File: src/rtl/rom_pkg.sv
// Shared definitions for the program-ROM read path: geometry defaults and the
// arbiter state encoding used by rom_arbiter.
package rom_pkg;

  localparam int ROM_AW    = 13;
  localparam int ROM_DW    = 8;
  localparam int ROM_DEPTH = 2 ** ROM_AW;

  typedef enum logic {
    ARB    = 1'b0,
    LOCKED = 1'b1
  } arb_state_e;

endpackage

File: src/rtl/rr_pick.sv
// Combinational round-robin pick: first set request at or above ptr_i,
// wrapping modulo N. Returns a one-hot grant, its index and an any flag.
module rr_pick #(
  parameter int N = 2
) (
  input  logic [N-1:0]         req_i,
  input  logic [$clog2(N)-1:0] ptr_i,
  output logic [N-1:0]         grant_o,
  output logic [$clog2(N)-1:0] idx_o,
  output logic                 any_o
);

  localparam int IW = $clog2(N);

  logic [IW-1:0] cand;

  // NOTE: every signal driven here gets a default at the top of the block, so no
  // path through the loop can leave one unassigned and infer a latch.
  always_comb begin
    grant_o = '0;
    idx_o   = '0;
    any_o   = 1'b0;
    cand    = '0;
    // Walk from the farthest offset down to ptr itself so the nearest request wins.
    for (int k = N - 1; k >= 0; k--) begin
      cand = IW'((int'(ptr_i) + k) % N);
      if (req_i[cand]) begin
        grant_o       = '0;
        grant_o[cand] = 1'b1;
        idx_o         = cand;
        any_o         = 1'b1;
      end
    end
  end

endmodule

File: src/rtl/rom_arbiter.sv
// Round-robin read arbiter in front of the single-port program ROM, with lock
// bursts and a tag pipeline that routes each returned byte to its requester.
module rom_arbiter
  import rom_pkg::*;
#(
  parameter int NREQ   = 2,
  parameter int AW     = ROM_AW,
  parameter int DW     = ROM_DW,
  parameter int RD_LAT = 1
) (
  input  logic               clk,
  input  logic               rst,
  input  logic [NREQ-1:0]    req_valid,
  input  logic [NREQ*AW-1:0] req_addr,
  input  logic [NREQ-1:0]    req_lock,
  output logic [NREQ-1:0]    req_ready,
  output logic [NREQ-1:0]    rsp_valid,
  output logic [DW-1:0]      rsp_data,
  output logic [AW-1:0]      rom_addr,
  input  logic [DW-1:0]      rom_q
);

  localparam int IW = $clog2(NREQ);

  arb_state_e    state_q;
  logic [IW-1:0] ptr_q;
  logic [IW-1:0] ptr_d;
  logic [IW-1:0] owner_q;

  logic [NREQ-1:0] pick_grant;
  logic [IW-1:0]   pick_idx;
  logic            pick_any;

  logic            gnt_any;
  logic [IW-1:0]   gnt_idx;

  logic [RD_LAT-1:0] tag_vld_q;
  logic [IW-1:0]     tag_id_q [RD_LAT];

  rr_pick #(.N(NREQ)) u_pick (
    .req_i   (req_valid),
    .ptr_i   (ptr_q),
    .grant_o (pick_grant),
    .idx_o   (pick_idx),
    .any_o   (pick_any)
  );

  // While locked only the owner may win; reset masks every grant.
  always_comb begin
    req_ready = '0;
    gnt_any   = 1'b0;
    gnt_idx   = pick_idx;
    if (!rst) begin
      if (state_q == LOCKED) begin
        gnt_any            = req_valid[owner_q];
        gnt_idx            = owner_q;
        req_ready[owner_q] = req_valid[owner_q];
      end else begin
        gnt_any   = pick_any;
        req_ready = pick_grant;
      end
    end
  end

  assign rom_addr = gnt_any ? req_addr[gnt_idx*AW +: AW] : '0;
  assign ptr_d    = (gnt_idx == IW'(NREQ - 1)) ? '0 : gnt_idx + 1'b1;

  // NOTE: state registers use non-blocking assignments so every flop samples
  // the pre-edge values regardless of block evaluation order.
  always_ff @(posedge clk) begin
    if (rst) begin
      state_q <= ARB;
      ptr_q   <= '0;
      owner_q <= '0;
    end else if (gnt_any) begin
      ptr_q   <= ptr_d;
      owner_q <= gnt_idx;
      state_q <= req_lock[gnt_idx] ? LOCKED : ARB;
    end
  end

  always_ff @(posedge clk) begin
    if (rst) begin
      tag_vld_q <= '0;
    end else begin
      tag_vld_q[0] <= gnt_any;
      for (int s = 1; s < RD_LAT; s++) tag_vld_q[s] <= tag_vld_q[s-1];
    end
  end

  // NOTE: the id array carries no reset; its contents are meaningless unless the
  // matching valid bit is set, and the valid bits are reset.
  always_ff @(posedge clk) begin
    tag_id_q[0] <= gnt_idx;
    for (int s = 1; s < RD_LAT; s++) tag_id_q[s] <= tag_id_q[s-1];
  end

  always_comb begin
    rsp_valid = '0;
    rsp_data  = '0;
    if (tag_vld_q[RD_LAT-1]) begin
      rsp_valid[tag_id_q[RD_LAT-1]] = 1'b1;
      rsp_data                      = rom_q;
    end
  end

endmodule
File: config.mk
export PLATFORM = ihp-sg13g2
export DESIGN_NAME = rom_arbiter
export DESIGN_NICKNAME = d
export VERILOG_FILES = /design/src/rtl/rom_pkg.sv /design/src/rtl/rr_pick.sv /design/src/rtl/rom_arbiter.sv
export SDC_FILE = /design/constraint.sdc
export NUM_CORES = 1
export LEC_CHECK = 0
export ABC_AREA = 1
export BUFFER_PORTS_ARGS = -buffer_cell sg13g2_buf_2
export CORE_AREA = 18 18 81 84
export CTS_CLUSTER_SIZE = 6
export DETAILED_ROUTE_END_ITERATION = 16
export DIE_AREA = 0 0 99 102
export GPL_ROUTABILITY_DRIVEN = 0
export PLACE_DENSITY = 0.61
export SLEW_MARGIN = 25
export SYNTH_ARGS = -nofsm -noshare
export SYNTH_HDL_FRONTEND = slang
export SYNTH_SLANG_ARGS = --single-unit
File: constraint.sdc
create_clock -name clk -period 1.05 [get_ports clk]
set_input_delay 0.21 -clock clk [delete_from_list [all_inputs] [get_ports clk]]
set_output_delay 0.21 -clock clk [all_outputs]
set_load 0.02 [all_outputs]
==> flow_summary_export.csv, run 1 <==
group,metric,value,unit
outcome,status,"finished, violations left",
outcome,violations,"setup timing",
grt,grt_use_metal2,14.2,%
timing,setup_ws,-0.0956,ns
power,p_sw_share,29.4,%
timing,slew_violations,0,
grt,grt_pass1_wl,5940,µm
synth,synth.area.top_cells,"dfrbpq_1 24%, nand2_1 18%, inv_1 14%",
power,p_per_area,332,nW/µm²
layout,nets,250,
die,dieArea,10100,µm²
worst_setup_path,crit_fanout,8,
layout,instances_no_fill,209,
timing,post-route-period-util,109,%
routing,first_iter_violations,47,
worst_setup_path,path_delay_family,"buffers and inverters",
die,num_io_pins,65,
layout,area_delta_synth_final,93.5,%
job,maxCapViolations,0,
clock_tree,clk_latency,0.14,ns
synth,synthMostInstantiatedCell,"inv_1",
synth,synth_top_area_share,23.8,%
routing,drtAntennaViolNets,0,
worst_setup_path,critPathBufInv,4,
grt,grt_overflow_total,0,
clock_tree,cts-root-buf,"buf_2",
worst_setup_path,cp_slowest_cell,"dfrbpq_2",
worst_setup_path,start_kind,"flip-flop",
routing,drt-total-wl,4000,µm
worst_setup_path,cp.arrival,0.94,ns
clock_tree,tritoncts,"built",
clock_tree,cts_max_level,1,
layout,final_area,1990,µm²
worst_setup_path,worst_setup_path_end_kind,"output pin",
placed_design,place_inst,180,
die,die_y,102,µm
timing,worst_slew_pin_slew,0.129,ns
clock_tree,path_clk_slew,0.04,ns
die,taps,0,
timing,finalHoldWorstSlack,0.298,ns
worst_setup_path,required,0.84,ns
worst_setup_path,crit_type,"reg -> out",
timing,report.final.setup_viol,15,
layout,n_antenna_cell,0,
die,dieWidth,99,µm
timing,fin_skew,0.000221,ns
synth,syn_area_per_cell,10.0,µm²
clock_tree,cts.sinks,5,
synth,yosys_warnings,1,
routing,drt_first_pass_iters,4,
worst_hold_path,hold_class,"in -> reg",
timing,post-route-min-period,1.15,ns
power,cellLeakagePower,140,nW
timing,slew_headroom,94.8,%
grt,grt_pass1_vias,886,
power,seq_power_share,42.6,%
synth,synth_cells,103,
worst_setup_path,cp_common_cell,"nand2_2",
placed_design,placed_cell_area,1710,µm²
layout,drive_above_1_share,46.9,%
grt,gr-usage-all-layers,5.49,%
synth,seq_area_frac_synth,23.8,%
routing,dr_total_vias,902,
routing,drt-wirelength-per-cell,19.1,µm
layout,utilization,49.7,%
placed_design,io_buffers,64,
clock_tree,cts_inserted_buffers,3,
synth,ys.flop_type,"dfrbpq_1",
worst_setup_path,critPathMaxStageDelay,0.20,ns
die,rows,17,
synth,yosys.area.top_type,"dfrbpq_1",
grt,antenna_found_initial,0,
grt,grt_start_max_net_pins,9,
timing,rsz0062_at_grt,"true",
routing,route.detailed.drc,0,
placed_design,dp_hpwl,3260,µm
die,core-area,4010,µm²
power,intPower,468,µW
synth,synth-seq-cells,5,
grt,metal4_usage,0.0940,%
synth,yosys-top-cells-count,"27 x inv_1, 26 x nand2_1, 15 x o21ai_1, 6 x nand2_2, 5 x dfrbpq_1",
clock_tree,cts_buffer_depth,2,
power,pwr-share-clk,16.0,%
routing,via_per_inst,4.32,
grt,metal3_usage,8.29,%
timing,hold_viol,0,
synth,yosysUniqueCellTypes,16,
power,p_comb_share,41.4,%
grt,grt_busiest_layer,"Metal2",
synth,synth_area,1030,µm²
timing,drv_fanout,0,
timing,achievable-frequency,873,MHz
worst_setup_path,crit_chain,"nand2_2 > inv_2 > nor2_2 > nand2_2 > inv_4 > buf_8 > nand2_1 > o21ai_1 > buf_2",
die,floorplan.initialDensity,25.7,%
power,vdd_drop_max,2.85,mV
power,p_switching,195,µW
-- worst paths after layout --
check / startpoint / slack [ns] / cells past startpoint / to
worst max-delay path: state_q$_SDFFE_PP0P_ / -0.1 / 9 / rom_addr[8]
worst min-delay path: rst / 0.30 / 3 / ptr_q$_SDFFE_PP0P_
worst max register to register: state_q$_SDFFE_PP0P_ / -0.08 / 13 / ptr_q$_SDFFE_PP0P_
worst min register to register: ptr_q$_SDFFE_PP0P_ / 0.33 / 2 / ptr_q$_SDFFE_PP0P_
-- cell families after synthesis --
family / share of synthesized area (%)
buf+inv: 24.1
simple gates: 35.6
flops: 23.8
other cells: 0.704
compound gates: 15.8
-- final cells by class --
| type | instances | area, µm² |
|---|---|---|
| Sequential cell | 5 | 250 |
| Tie cell | 5 | 36.3 |
| Timing Repair Buffer | 101 | 925 |
| Clock buffer | 3 | 27.2 |
| Clock inverter | 1 | 5.44 |
| Inverter | 32 | 198 |
| Fill cell | 255 | 2020 |
| Multi-Input combinational cell | 62 | 552 |
-- worst reg2reg max path, stage by stage (launching register included) --
cell and delay (ns):
dfrbpq_2 0.20, nand2_2 0.06, inv_2 0.04, nor2_2 0.07
nand2_2 0.08, buf_1 0.08, buf_1 0.07, buf_1 0.06
buf_1 0.06, buf_1 0.06, buf_1 0.06, buf_1 0.06
buf_1 0.06, a21oi_1 0.06
-- timing repair --
action                                  4_1_cts  5_1_grt
resized for setup                            14        3
setup buffers                                15       10
endpoints found under the setup margin       15       16
pin swaps                                     3        3
endpoints found under the hold margin         0        0
hold buffers                                  0        0
-- metrics by stage --
stage               TNS [ns]  worst slack [ns]  power [mW]
finish                 -1.07           -0.0956       0.663
global route           -2.54            -0.185       0.705
global placement           0           0.00506       0.515
detailed placement    -0.178           -0.0375       0.520
floorplan                  0            0.0906       0.399
CTS                   -0.790           -0.0816       0.657
-- registers in the layout (all words and copies together), names as in the netlist --
signal,count
tag_vld_q,1
state_q,1
owner_q,1
ptr_q,1
tag_id_q,1
-- routing by layer --
metal / up-vias / wire, µm
Metal1: 508 / -
Metal2: 384 / 2140
Metal3: 10 / 1820
Metal4: 0 / 42
Metal5: - / 0
-- cell usage in the layout (no fill, tap or decap) --
master,Yosys,final
buf_2,0,69
a21oi_1,3,3
dfrbpq_1,5,2
inv_4,3,3
buf_1,1,30
nand2_1,26,20
buf_4,0,1
dfrbpq_2,0,3
nand3_1,4,4
inv_1,27,26
tiehi,1,5
nor2_1,2,2
inv_2,2,4
o21ai_1,15,15
buf_8,2,4
nor2_2,2,2
nand3b_1,1,1
nor2b_1,3,3
nand2_2,6,12
-- power groups by stage --
stage	logic [mW]	registers, mW	clock network [mW]
6_report	0.274	0.282	0.106
5_1_grt	0.298	0.283	0.124
2_1_floorplan	0.120	0.279	0
3_3_place_gp	0.233	0.282	0
4_1_cts	0.264	0.282	0.111
3_5_place_dp	0.237	0.283	0
(Power assumes the default switching activity.)
==> run 2, diff against run 1 <==
--- a/config.mk
+++ b/config.mk
@@ -5,14 +5,13 @@
 export SDC_FILE = /design/constraint.sdc
 export NUM_CORES = 1
 export LEC_CHECK = 0
-export ABC_AREA = 1
 export BUFFER_PORTS_ARGS = -buffer_cell sg13g2_buf_2
 export CORE_AREA = 18 18 81 84
 export CTS_CLUSTER_SIZE = 6
 export DETAILED_ROUTE_END_ITERATION = 16
 export DIE_AREA = 0 0 99 102
 export GPL_ROUTABILITY_DRIVEN = 0
-export PLACE_DENSITY = 0.61
+export PLACE_DENSITY = 0.63
 export SLEW_MARGIN = 25
 export SYNTH_ARGS = -nofsm -noshare
 export SYNTH_HDL_FRONTEND = slang
==> run 2 against run 1 <==
Effect of this change: the flow still finishes with violations (setup timing); synthesized area increased by 7.0%; critical path depth down 4; sequential power increased by 3%; critical endpoint unchanged; design area fell by 5.1%; register-to-register slack improved by 0.31 ns; maximum frequency fell by 7.0%; largest power group is now combinational cells; clock power barely moved; worst setup slack worse by 0.087 ns.
==> flow_summary_export.csv, run 2 <==
group,metric,value,unit
outcome,status,"finished, violations left",
outcome,violations,"setup timing",
timing,report.final.setup_viol,14,
die,num_io_pins,65,
worst_setup_path,startpoint,"state_q$_SDFFE_PP0P_",
die,dieArea,10100,µm²
power,p_per_area,367,nW/µm²
layout,instances_no_fill,174,
worst_setup_path,cp.arrival,1.02,ns
die,taps,0,
synth,yosys_warnings,1,
die,dieWidth,99,µm
timing,post-route-period-util,117,%
placed_design,io_buffers,64,
synth,synth_top_area_share,22.2,%
routing,drt-total-wl,4080,µm
clock_tree,cts_inserted_buffers,3,
job,maxCapViolations,0,
grt,gr-usage-all-layers,5.58,%
timing,slew_headroom,91.3,%
clock_tree,cts-root-buf,"buf_2",
routing,via_per_inst,4.95,
synth,ys.flop_type,"dfrbpq_1",
synth,yosys.area.top_type,"dfrbpq_1",
synth,synth-seq-cells,5,
grt,grt_pass1_wl,6070,µm
placed_design,place_inst,165,
die,rows,17,
timing,setup_ws,-0.182,ns
synth,synth_cells,84,
synth,yosysUniqueCellTypes,21,
routing,route.detailed.drc,0,
layout,n_antenna_cell,0,
die,die_y,102,µm
worst_setup_path,crit_fanout,8,
timing,slew_violations,0,
clock_tree,clk_latency,0.14,ns
worst_setup_path,start_kind,"flip-flop",
worst_setup_path,required,0.84,ns
routing,dr_total_vias,861,
layout,nets,215,
clock_tree,cts_buffer_depth,2,
power,cellLeakagePower,143,nW
worst_setup_path,r2r-start,"ptr_q$_SDFFE_PP0P_",
timing,rsz0062_at_grt,"true",
timing,fin_skew,0.00346,ns
grt,grt_start_max_net_pins,9,
worst_setup_path,worst_setup_path_end_kind,"output pin",
routing,drtAntennaViolNets,0,
synth,syn_area_per_cell,13.1,µm²
worst_hold_path,min_from,"req_lock[1]",
timing,drv_fanout,0,
timing,achievable-frequency,811,MHz
placed_design,dp_worst_setup_slack,-0.163,ns
grt,grt_overflow_total,0,
layout,utilization,47.2,%
layout,layout_commonest_cell,"buf_2",
worst_hold_path,hold_class,"in -> reg",
synth,synth_area,1100,µm²
synth,synth.area.top_cells,"dfrbpq_1 22%, and4_1 17%, a21o_1 15%",
clock_tree,cts_max_level,1,
grt,antenna_found_initial,0,
layout,final_cell_mix,"70 x buf_2, 20 x buf_1, 13 x and4_1, 13 x a21o_1, 10 x and2_1",
die,floorplan.initialDensity,27.5,%
layout,area_delta_synth_final,71.5,%
grt,grt_pass1_vias,878,
routing,drt_first_pass_iters,4,
timing,worst_slew_pin_slew,0.218,ns
clock_tree,hold_buffers,0,
timing,hold_viol,0,
routing,first_iter_violations,42,
clock_tree,tritoncts,"built",
synth,seq_area_frac_synth,22.2,%
routing,drt-wirelength-per-cell,23.5,µm
layout,drive_above_1_share,43.7,%
clock_tree,path_clk_slew,0.04,ns
worst_setup_path,crit_type,"reg -> out",
power,vdd_drop_max,2.17,mV
timing,post-route-min-period,1.23,ns
placed_design,dp_hpwl,3600,µm
clock_tree,cts.sinks,5,
synth,yosys-top-cells-count,"13 x a21o_1, 13 x and4_1, 10 x and2_1, 8 x nand2b_1, 5 x dfrbpq_1",
die,core-area,4010,µm²
==> run 2: metal layers <==
metal,share of wire [%],vias up,routed length (µm),track usage (%)
Metal3,47,10,1930,9.14
Metal4,0.98,0,40,0
Metal2,52,369,2120,13.6
Metal1,-,482,-,-
Metal5,0,-,0,0
==> run 2: timing repair <==
action | 4_1_cts | 5_1_grt
pin swaps | 2 | 2
hold endpoints to repair | 0 | 0
cloned | 0 | 0
setup buffers | 2 | 3
setup endpoints to repair | 15 | 15
resized for setup | 4 | 3
==> run 2: cells by family (layout without fill, tap and decap cells) <==
| logic type | after synthesis | count (layout) | share of synthesized area, % |
|---|---|---|---|
| flops | 5 | 5 | 22.2 |
| simple gates | 45 | 45 | 44.4 |
| buf+inv | 10 | 96 | 8.55 |
| compound gates | 23 | 23 | 24.2 |
| other cells | 1 | 5 | 0.658 |
==> run 2: area by class of cell <==
class                      count  area [µm²]
tie                            5        36.3
inverter                       3        18.1
clock buffer                   3        27.2
timing repair buffer          89         800
multi-input combinational     68         757
clock inverter                 1        5.44
sequential                     5         249
fill                         258        2120
==> run 2: power by group <==
group	internal, mW	switching [mW]
sequential	0.280	0.00990
combinational	0.155	0.141
clock	0.0589	0.0487
total	0.494	0.200
==> run 2: critical path: stages (launching register included) <==
cell and delay (ns):
dfrbpq_2 0.21, nor2b_2 0.04, a221oi_1 0.22, buf_2 0.18
a21o_1 0.14, buf_8 0.09
==> run 2: stage by stage <==
stage                     hold slack [ns]  TNS (ns)  instance area, µm²  power, mW
after floorplan                     0.263    -0.328                1140      0.445
after global placement              0.327     -1.20                1790      0.562
after detailed placement            0.330     -1.65                1790      0.570
after CTS                           0.264     -1.99                1850      0.688
after global routing                0.265     -3.42                1890      0.734
final                               0.269     -2.26                1890      0.694
==> run 2: path summary, 6_finish.rpt <==
kind,to,slack [ns],cells after the start
max,rom_addr[8],-0.18,5
max reg2reg,state_q$_SDFFE_PP0P_,0.23,4
min reg2reg,tag_id_q[0]$_DFF_P_,0.32,2
min,state_q$_SDFFE_PP0P_,0.27,3
